[src/rtl/crc32_stream.sv]
// crc32_stream: streaming Ethernet CRC-32 with TX FCS append or RX residue check
module crc32_stream #(
  parameter int DW         = 2,
  parameter bit APPEND_FCS = 1'b1
) (
  input  logic          clk,
  input  logic          rst,
  input  logic          in_valid,
  input  logic [DW-1:0] in_data,
  input  logic          in_last,
  output logic          in_ready,
  output logic          out_valid,
  output logic [DW-1:0] out_data,
  output logic          out_last,
  input  logic          out_ready,
  output logic [31:0]   fcs_out,
  output logic          fcs_valid,
  output logic          crc_ok
);
  localparam int NB = 32 / DW;
  localparam int CW = $clog2(NB);
  typedef enum logic [1:0] {IDLE, DATA, FCS} state_t;
  state_t state_q, state_d;
  logic [31:0] crc_q, crc_d, crc_next, shift_q, shift_d, fcs_q, fcs_d;
  logic [CW-1:0] cnt_q, cnt_d;
  logic fcs_valid_q, fcs_valid_d, crc_ok_q, crc_ok_d, accept, fcs_last;
  // Fold one beat into the CRC; a new frame always starts from the all-ones seed
  always_comb begin
    crc_next = (state_q == IDLE) ? 32'hFFFFFFFF : crc_q;
    for (int i = 0; i < DW; i++)
      crc_next = (crc_next >> 1) ^ ((crc_next[0] ^ in_data[i]) ? 32'hEDB88320 : 32'h0);
  end
  // Pass-through datapath, switched to the FCS shifter while appending
  always_comb begin
    fcs_last  = cnt_q == CW'(NB - 1);
    in_ready  = (state_q == FCS) ? 1'b0 : out_ready;
    out_valid = (state_q == FCS) ? 1'b1 : in_valid;
    out_data  = (state_q == FCS) ? shift_q[DW-1:0] : in_data;
    out_last  = (state_q == FCS) ? fcs_last : (!APPEND_FCS && in_last);
    accept    = in_valid && in_ready;
  end
  // Next-state: accumulate, close the frame, then shift out the FCS in TX
  always_comb begin
    state_d     = state_q;
    crc_d       = crc_q;
    cnt_d       = cnt_q;
    shift_d     = shift_q;
    fcs_d       = fcs_q;
    fcs_valid_d = 1'b0;
    crc_ok_d    = crc_ok_q;
    if (state_q == FCS) begin
      if (out_ready) begin
        shift_d = shift_q >> DW;
        cnt_d   = cnt_q + 1'b1;
        if (fcs_last) begin
          state_d = IDLE;
          crc_d   = 32'hFFFFFFFF;
        end
      end
    end else if (accept) begin
      state_d = DATA;
      crc_d   = crc_next;
      if (in_last) begin
        fcs_d       = ~crc_next;
        fcs_valid_d = 1'b1;
        if (APPEND_FCS) begin
          state_d = FCS;
          cnt_d   = '0;
          shift_d = ~crc_next;
        end else begin
          state_d  = IDLE;
          crc_d    = 32'hFFFFFFFF;
          crc_ok_d = crc_next == 32'hDEBB20E3;
        end
      end
    end
  end
  // State registers; reset discards any partial frame
  always_ff @(posedge clk or posedge rst) begin
    if (rst) begin
      state_q     <= IDLE;
      crc_q       <= 32'hFFFFFFFF;
      cnt_q       <= '0;
      shift_q     <= '0;
      fcs_q       <= '0;
      fcs_valid_q <= 1'b0;
      crc_ok_q    <= 1'b0;
    end else begin
      state_q     <= state_d;
      crc_q       <= crc_d;
      cnt_q       <= cnt_d;
      shift_q     <= shift_d;
      fcs_q       <= fcs_d;
      fcs_valid_q <= fcs_valid_d;
      crc_ok_q    <= crc_ok_d;
    end
  end
  assign fcs_out   = fcs_q;
  assign fcs_valid = fcs_valid_q;
  assign crc_ok    = crc_ok_q;
endmodule

[config.mk]
export PLATFORM = ihp-sg13g2
export DESIGN_NAME = crc32_stream
export DESIGN_NICKNAME = d
export VERILOG_FILES = /design/src/rtl/crc32_stream.sv
export SDC_FILE = /design/constraint.sdc
export NUM_CORES = 1
export LEC_CHECK = 0
export BUFFER_PORTS_ARGS = -buffer_cell sg13g2_buf_2
export CORE_AREA = 24 24 163 166
export CTS_BUF_LIST = sg13g2_buf_16
export DETAILED_ROUTE_END_ITERATION = 8
export DIE_AREA = 0 0 187 190
export GPL_TIMING_DRIVEN = 0
export PLACE_DENSITY = 0.7
export SETUP_SLACK_MARGIN = 0.02
export SLEW_MARGIN = 20
export SYNTH_ARGS = -nofsm -noshare
export SYNTH_HDL_FRONTEND = slang
export SYNTH_SLANG_ARGS = --single-unit
export TNS_END_PERCENT = 20
[constraint.sdc]
create_clock -name clk -period 3.26 [get_ports clk]
set_clock_uncertainty 0.05 [all_clocks]
set_input_delay 0.489 -clock clk [delete_from_list [all_inputs] [get_ports clk]]
set_output_delay 0.489 -clock clk [all_outputs]
set_load 0.005 [all_outputs]
==> results of run 1 <==
## routing by layer
| metal | share of wire (%) | global-route usage, % | routed length, um |
|---|---|---|---|
| Metal2 | 48 | 22.37 | 11050 |
| Metal5 | 0.096 | 0 | 22 |
| Metal3 | 44 | 13.72 | 10060 |
| Metal4 | 7.4 | 0.6095 | 1683 |
## Yosys cell counts, drive strengths merged, types with 3 or more instances
library cell / number / area share (%)
a21o: 15 / 2.0
a21oi: 15 / 1.4
a22oi: 30 / 3.4
and2: 6 / 0.57
and3: 3 / 0.40
buf: 58 / 8.3
dfrbpq: 103 / 53
inv: 39 / 2.3
nand2: 56 / 4.4
nand3: 52 / 5.0
nand4: 30 / 3.4
nor2: 5 / 0.42
o21ai: 102 / 9.7
or3: 14 / 1.9
xnor2: 16 / 2.4
## report_power, final
| part | internal (W) | switching [W] | total (W) |
|---|---|---|---|
| clock network | 0.000761 | 0.000388 | 0.00115 |
| logic | 0.000523 | 0.000669 | 0.00119 |
| registers | 0.00244 | 0.000246 | 0.00269 |
## cell type report
class	count	area share [%]
Sequential cell	103	45.27
Clock buffer	17	6.918
Clock inverter	9	0.4395
Timing Repair Buffer	102	7.309
Buffer	58	7.114
Multi-Input combinational cell	353	30.93
Tie cell	1	0.06511
Inverter	39	1.953
## how the worst min path moves through the flow
stage / from / endpoint / slack (ns)
after floorplan: shift_q[0]$_DFFE_PP0P_ / shift_q[0]$_DFFE_PP0P_ / 0.21
after global placement: shift_q[1]$_DFFE_PP0P_ / shift_q[1]$_DFFE_PP0P_ / 0.22
after detailed placement: fcs_out[21]$_DFFE_PP0P_ / fcs_out[21]$_DFFE_PP0P_ / 0.23
after CTS: fcs_out[9]$_DFFE_PP0P_ / fcs_out[9]$_DFFE_PP0P_ / 0.23
after global routing: fcs_out[9]$_DFFE_PP0P_ / fcs_out[9]$_DFFE_PP0P_ / 0.25
final: fcs_out[30]$_DFFE_PP0P_ / fcs_out[30]$_DFFE_PP0P_ / 0.23
## logic make-up after synthesis
kind of cell              synth area share (%)
AOI/OAI and AO/OA                        16.59
xor gates and xnor gates                 2.595
buffers and inverters                    10.63
DFF                                      53.06
muxes                                   0.3816
other                                  0.07632
and+or+nand+nor                          16.68
## worst reg2reg max path, delay by kind of cell, from the launching register on
family | cells | stage delay [ns]
xor gates and xnor gates | 1 | 0.18
AOI/OAI and AO/OA | 2 | 0.32
and+or+nand+nor | 1 | 0.10
DFF | 1 | 0.19
buffers and inverters | 5 | 0.76
## sequential cells by signal, summed over array words and instances, names as in the netlist
name       cells
fcs_valid      1
shift_q       32
fcs_out       32
state_q        2
cnt_q          4
crc_q         32
## through the flow
stage / total power, W / util (%)
final: 0.005029 / 59.04
after global routing: 0.005257 / 59.04
after CTS: 0.005030 / 59.04
after detailed placement: 0.003870 / 54.70
after global placement: 0.003785 / 52.35
after floorplan: 0.003375 / -
==> results.toml, run 1 <==
[outcome]
outcome = "finished, violations left"
violations = "fanout limit"

[die]
die-area_um2 = 35530
tapCellCount = 0
initial_core_util_pct = 50.38
die_w_um = 187
chipHeight_um = 190
core_area_um2 = 18880
placementRows = 36
pin_count = 46

[final_layout]
nets = 682
regArea_um2 = 5046
area_growth_pct = 17.19
nFillCells = 1012
final_common_cell = "dfrbpq_1"
multi_input_area_um2 = 3447
stdcell_area_um2 = 11150
drive_above_1_share_pct = 16.13
antenna_cells = 0
mostFrequentLayoutCells = "dfrbpq_1, o21ai_1, buf_1"
stdcell_count = 682

[global_route]
track_usage_pct = 8.947
grt_pass1_wl_mm = 35.70
grt_max_degree = 17
antenna_found_initial = 0
grt_pass1_vias = 4826
overflow = 0

[worst_setup_path]
cp.arrival_ns = 1.58
crit_path_end = "out_data[0]"
slowest_stage = "mux2_1"
critPathLaunch = "state_q[1]$_DFFE_PP0P_"
start_kind = "register"
cp_num_cells = 8
critical_path_required_ns = 2.72
cp-end-kind = "primary output"
cp_top_family = "buffers and inverters"
crit_chain = "buf_8 -> nor2b_2 -> buf_4 -> buf_1 -> buf_2 -> buf_1 -> mux2_1 -> buf_2"
crit_type = "register to primary output"
critPathMaxStageDelay_ns = 0.21
r2r-start = "crc_q[1]$_DFFE_PP1P_"
r2r_end = "shift_q[8]$_DFFE_PP0P_"
reg2regPathDepth = 9
r2r_slack_ns = 1.51
cp_num_buf_inv = 6
worst-path-max-fanout = 8

[detailed_routing]
dr.first_iter.drc_count = 314
vias = 4805
routed_wl_mm = 22.82
ant_nets = 0
via_per_inst = 7.045
wl_per_cell_um = 33.46
firstDrtPassIters = 5
route.detailed.drc = 0

[synthesis]
synth_flop_cell = "dfrbpq_1"
synth_cell_types = 30
yosysSeqAreaShare_pct = 53.06
syn_inst = 554
synth_fp_nets = 561
synth.avg_cell_area_um2 = 17.17
yosys_warnings = 1
ys_seq_elements = 103
syn_area_um2 = 9511

[cts]
cts_inserted_buffers = 17
clockBufferDepth = 2
htreeDepth = 4
hold_buffers = 0
cts_setup_buffers = 0
clk_latency_ns = 0.22
cts_resized = 0
cts_tree = "done"
clkTransAtPathRegs_ns = 0.03
cts_num_sinks = 103
clockRootBuffer = "buf_16"

[power_and_ir_drop]
leakagePower_nw = 554.8
power.density_nw_per_um2 = 451.2
ir_drop_mv = 5.416

[timing]
worst_slack_ns = 1.140
slew_headroom_pct = 86.33
finalHoldViolCount = 0
fin_hold_ws_ns = 0.2337
setup_viol = 0
worst_pin_slew_ns = 0.3426
drv_fanout = 1
tns_ns = 0
fin_crit_ns = 2.120
post-route-period-util_pct = 65.03
slew_violations = 0
rsz0062_at_grt = "false"
fmax_mhz = 471.7

[placement]
portBuffers = 41
placed_area_um2 = 10330
gp_congestion = 0.4660
dp_slack_ns = 1.375
dpl.cell_count = 656
hpwl_mm = 17.50

[worst_hold_path]
min_path_type = "register to register"
hold_depth = 2

[run]
cap_viol_max_count = 0
Note: power is estimated with default switching activity, not from simulation.
==> run 2, diff against run 1 <==
--- a/config.mk
+++ b/config.mk
@@ -11,7 +11,7 @@
 export DETAILED_ROUTE_END_ITERATION = 8
 export DIE_AREA = 0 0 187 190
 export GPL_TIMING_DRIVEN = 0
-export PLACE_DENSITY = 0.7
+export PLACE_DENSITY = 0.73
 export SETUP_SLACK_MARGIN = 0.02
 export SLEW_MARGIN = 20
 export SYNTH_ARGS = -nofsm -noshare
==> constraint.sdc (replaced) <==
create_clock -name clk -period 1.74 [get_ports clk]
set_clock_uncertainty 0.05 [all_clocks]
set_input_delay 0.261 -clock clk [delete_from_list [all_inputs] [get_ports clk]]
set_output_delay 0.261 -clock clk [all_outputs]
set_load 0.005 [all_outputs]
==> run 2 against run 1 <==
Compared with the run above: the flow still finishes with violations (fanout limit); sequential share of layout area decreased by 0.15 points; via count is 1.2% lower; count of clock-buffer cells in the layout unchanged; wire length decreased by 2.7%; register-to-register slack got worse by 1.4 ns; power rose by 87%; non-clock buffer count is 1 higher; cell area increased by 0.34%; critical path depth unchanged; largest cell class unchanged.
==> results.toml, run 2 (synthesis gave the netlist of run 1 again) <==
[placement]
portBuffers = 41
hpwl_mm = 17.09
gp_congestion = 0.4822
dp_slack_ns = 0.1038
placed_area_um2 = 10330

[detailed_routing]
vias = 4749
dr_wl_metal3_mm = 9.943
dr.first_iter.drc_count = 427
via_per_inst = 6.953
firstDrtPassIters = 5
wl_per_cell_um = 32.51
routed_wl_mm = 22.21
wl_metal2_mm = 10.53
route.detailed.drc = 0
metal4_length_mm = 1.527
ant_nets = 0

[worst_setup_path]
start_kind = "register"
critical_path_required_ns = 1.43
crit_path_end = "out_data[0]"
crit_type = "register to primary output"
r2r_slack_ns = 0.14
worst-path-max-fanout = 8
reg2regPathDepth = 9
cp.arrival_ns = 1.31
critPathLaunch = "state_q[1]$_DFFE_PP0P_"
r2r-start = "state_q[0]$_DFFE_PP0P_"
cp-end-kind = "primary output"
r2r_end = "crc_q[17]$_DFFE_PP1P_"

[timing]
drv_fanout = 1
slew_headroom_pct = 89.31
fin_hold_ws_ns = 0.2244
post-route-period-util_pct = 93.29
finalHoldViolCount = 0
fmax_mhz = 616.0
slew_violations = 0
rsz0062_at_grt = "false"
worst_pin_slew_ns = 0.2682
fin_crit_ns = 1.623
setup_viol = 0
worst_slack_ns = 0.1167

[power_and_ir_drop]
finalPower_w = 0.009392
leakagePower_nw = 563.6
ir_drop_mv = 10.26
power.density_nw_per_um2 = 839.8

[cts]
clockRootBuffer = "buf_16"
cts_setup_buffers = 0
clkTransAtPathRegs_ns = 0.03
cts_tree = "done"
clk_latency_ns = 0.22
htreeDepth = 4
clockBufferDepth = 2
cts_inserted_buffers = 17
hold_buffers = 0
cts_num_sinks = 103

[global_route]
grt_pass1_wl_mm = 34.65
track_usage_pct = 8.628
grt_pass1_vias = 4887
grt_max_degree = 17
overflow = 0
antenna_found_initial = 0

[final_layout]
drive_above_1_share_pct = 16.98
nFillCells = 972
stdcell_area_um2 = 11180
regArea_um2 = 5046
final_common_cell = "dfrbpq_1"
nets = 683
multi_input_area_um2 = 3447
area_growth_pct = 17.59
antenna_cells = 0
mostFrequentLayoutCells = "dfrbpq_1, o21ai_1, buf_1"

[worst_hold_path]
min_path_type = "input pin to register"

[die]
initial_core_util_pct = 50.38
tapCellCount = 0
die-area_um2 = 35530
die_w_um = 187
placementRows = 36
chipHeight_um = 190
core_area_um2 = 18880
pin_count = 46

[outcome]
violations = "fanout limit"
outcome = "finished, violations left"

[run]
cap_viol_max_count = 0
## run 2: area by class of cell
| cell class | count | share of cell area (%) |
|---|---|---|
| sequential | 103 | 45.12 |
| multi-input combinational | 353 | 30.82 |
| timing repair buffer | 103 | 7.609 |
| buffer | 58 | 7.090 |
| clock buffer | 17 | 6.895 |
| inverter | 39 | 1.963 |
| clock inverter | 9 | 0.4380 |
| tie | 1 | 0.06489 |
## run 2: what timing repair did
item | 4_1_cts | 5_1_grt
endpoints found under the hold margin | 0 | 0
setup endpoints to repair | 1 | 16
gates cloned | 0 | 0
resized for setup | 2 | 6
## run 2: worst min path at each step
stage / cells after the start / slack, ns / end / start
after floorplan: 2 / 0.21 / shift_q[0]$_DFFE_PP0P_ / shift_q[0]$_DFFE_PP0P_
after global placement: 2 / 0.22 / shift_q[1]$_DFFE_PP0P_ / shift_q[1]$_DFFE_PP0P_
after detailed placement: 2 / 0.23 / shift_q[0]$_DFFE_PP0P_ / shift_q[0]$_DFFE_PP0P_
after CTS: 3 / 0.21 / cnt_q[0]$_DFFE_PP0P_ / out_ready
after global routing: 3 / 0.22 / cnt_q[0]$_DFFE_PP0P_ / out_ready
final: 3 / 0.22 / cnt_q[0]$_DFFE_PP0P_ / out_ready
## run 2: worst max-delay path, stage by stage (launching register included)
cell and delay [ns]:
dfrbpq_1 0.18, buf_8 0.08, nor2b_2 0.12, buf_4 0.12
buf_4 0.12, buf_2 0.12, buf_8 0.09, mux2_1 0.17
buf_2 0.09
## run 2: power by group
group          total [W]  internal [W]  switching [W]
clock network    0.00213       0.00143       0.000708
logic            0.00223      0.000995        0.00123
registers        0.00503       0.00457       0.000456
total            0.00939       0.00699        0.00240
## run 2: through the flow
| stage | cells | util [%] | setup TNS [ns] |
|---|---|---|---|
| after floorplan | 554 | - | 0 |
| after global placement | 595 | 52.36 | -9.768 |
| after detailed placement | 657 | 54.75 | 0 |
| after CTS | 683 | 59.11 | 0 |
| after global routing | 683 | 59.25 | 0 |
| final | 683 | 59.25 | 0 |
## run 2: metal layers
metal	GRT usage, %	up-vias	part of all wire, %
Metal2	20.40	2231	47
Metal3	13.76	236	45
Metal4	0.8708	13	6.9
Metal1	-	2269	-
Metal5	0.1812	-	0.92
==> run 3, diff against run 2 <==
--- a/config.mk
+++ b/config.mk
@@ -6,12 +6,11 @@
 export NUM_CORES = 1
 export LEC_CHECK = 0
 export BUFFER_PORTS_ARGS = -buffer_cell sg13g2_buf_2
-export CORE_AREA = 24 24 163 166
+export CORE_AREA = 17 17 156 159
 export CTS_BUF_LIST = sg13g2_buf_16
 export DETAILED_ROUTE_END_ITERATION = 8
-export DIE_AREA = 0 0 187 190
-export GPL_TIMING_DRIVEN = 0
-export PLACE_DENSITY = 0.73
+export DIE_AREA = 0 0 173 176
+export PLACE_DENSITY = 0.72
 export SETUP_SLACK_MARGIN = 0.02
 export SLEW_MARGIN = 20
 export SYNTH_ARGS = -nofsm -noshare
==> run 3 against run 2 <==
Compared with the run above: the run still ends with fanout limit unresolved; wire length decreased by 15%; register-to-register slack improved by 0.12 ns; largest power group unchanged; global-route usage decreased by 0.20 points; via count decreased by 5.7%; first-iteration DRC count decreased by 22%; worst hold slack improved by 0.0065 ns; sequential cell count unchanged; fmax increased by 10%; sequential power about the same.
==> results.toml, run 3 (synthesis gave the netlist of run 1 again) <==
[final_layout]
antenna_cells = 0
nFillCells = 1069
area_growth_pct = 10.89
drive_above_1_share_pct = 11.57
mostFrequentLayoutCells = "dfrbpq_1, o21ai_1, buf_1"
final_common_cell = "dfrbpq_1"
final_util_pct = 54.36
nets = 648

[detailed_routing]
dr.first_iter.drc_count = 331
routed_wl_mm = 18.77
firstDrtPassIters = 5
route.detailed.drc = 0
via_per_inst = 6.907
wl_per_cell_um = 28.97
ant_nets = 0
vias = 4476

[global_route]
track_usage_pct = 8.430
overflow = 0
grt_pass1_vias = 4369
antenna_found_initial = 0
grt_max_degree = 17
grt_pass1_wl_mm = 29.53

[placement]
hpwl_mm = 14.10
portBuffers = 44
gp_congestion = 0.4768

[worst_hold_path]
min_from = "fcs_out[21]$_DFFE_PP0P_"
min_path_type = "register to register"

[timing]
drv_fanout = 1
fin_crit_ns = 1.476
slew_violations = 0
slew_headroom_pct = 83.54
rsz0062_at_grt = "false"
finalHoldViolCount = 0
tns_ns = 0
setup_viol = 0
worst_pin_slew_ns = 0.4127
fmax_mhz = 677.5
post-route-period-util_pct = 84.83

[power_and_ir_drop]
finalPower_w = 0.009051
power.density_nw_per_um2 = 858.1
ir_drop_mv = 8.367
leakagePower_nw = 617.4

[outcome]
violations = "fanout limit"
outcome = "finished, violations left"

[die]
chipHeight_um = 176
initial_core_util_pct = 49.02
die_w_um = 173
core_area_um2 = 19400
pin_count = 46
tapCellCount = 0
placementRows = 37
die-area_um2 = 30450

[cts]
cts_resized = 0
clockRootBuffer = "buf_16"
cts_setup_buffers = 0
cts_tree = "done"
cts_inserted_buffers = 17
cts_num_sinks = 103
htreeDepth = 4
clkTransAtPathRegs_ns = 0.03
hold_buffers = 0
clockBufferDepth = 2
clk_latency_ns = 0.22

[worst_setup_path]
r2r-start = "state_q[1]$_DFFE_PP0P_"
cp.arrival_ns = 1.51
critPathLaunch = "state_q[1]$_DFFE_PP0P_"
critical_path_required_ns = 1.77
start_kind = "register"
crit_type = "register to register"
cp-end-kind = "register"
worst-path-max-fanout = 8

[run]
cap_viol_max_count = 0
[run 3: worst paths after layout]
kind | to | slack [ns] | cells after the start
max | fcs_out[9]$_DFFE_PP0P_ | 0.26 | 7
min | fcs_out[21]$_DFFE_PP0P_ | 0.23 | 2
max reg2reg | fcs_out[9]$_DFFE_PP0P_ | 0.26 | 7
min reg2reg | fcs_out[21]$_DFFE_PP0P_ | 0.23 | 2
max in group asynchronous | fcs_out[2]$_DFFE_PP0P_ | 0.80 | 5
min in group asynchronous | fcs_out[25]$_DFFE_PP0P_ | 0.26 | 2
[run 3: metal layers]
metal	track usage, %	vias up	wire length, um
Metal3	12.48	175	7990
Metal4	0.09029	5	996
Metal5	0	-	18
Metal1	-	2199	-
Metal2	22.47	2097	9765
[run 3: through the flow]
step	std cells	cell area [um2]	hold WS (ns)	setup slack, ns
CTS	648	10550	0.2271	0.2979
floorplan	554	9513	0.2126	0.3201
finish	648	10550	0.2309	0.2640
global route	648	10550	0.2429	0.1585
detailed placement	622	9727	0.2266	0.3078
global placement	622	9727	0.2233	0.3229
[run 3: final cells by class]
| type | count | area (um2) | area share [%] |
|---|---|---|---|
| Clock inverter | 9 | 48.99 | 0.4645 |
| Inverter | 39 | 219.5 | 2.082 |
| Tie cell | 1 | 7.258 | 0.06881 |
| Multi-Input combinational cell | 353 | 3447 | 32.69 |
| Sequential cell | 103 | 5046 | 47.84 |
| Timing Repair Buffer | 126 | 1007 | 9.548 |
| Clock buffer | 17 | 771.1 | 7.311 |
[run 3: power breakdown]
group          internal [W]  switching, W  total (W)
Sequential          0.00457      0.000462    0.00504
Clock               0.00142      0.000705    0.00213
Combinational      0.000777       0.00111    0.00188
[run 3: worst max-delay path: stages, from the launching register on]
cell,delay [ns]
dfrbpq_1,0.23
nor2_1,0.13
buf_1,0.16
buf_1,0.20
buf_1,0.20
or3_1,0.15
nand2_1,0.10
o21ai_1,0.12
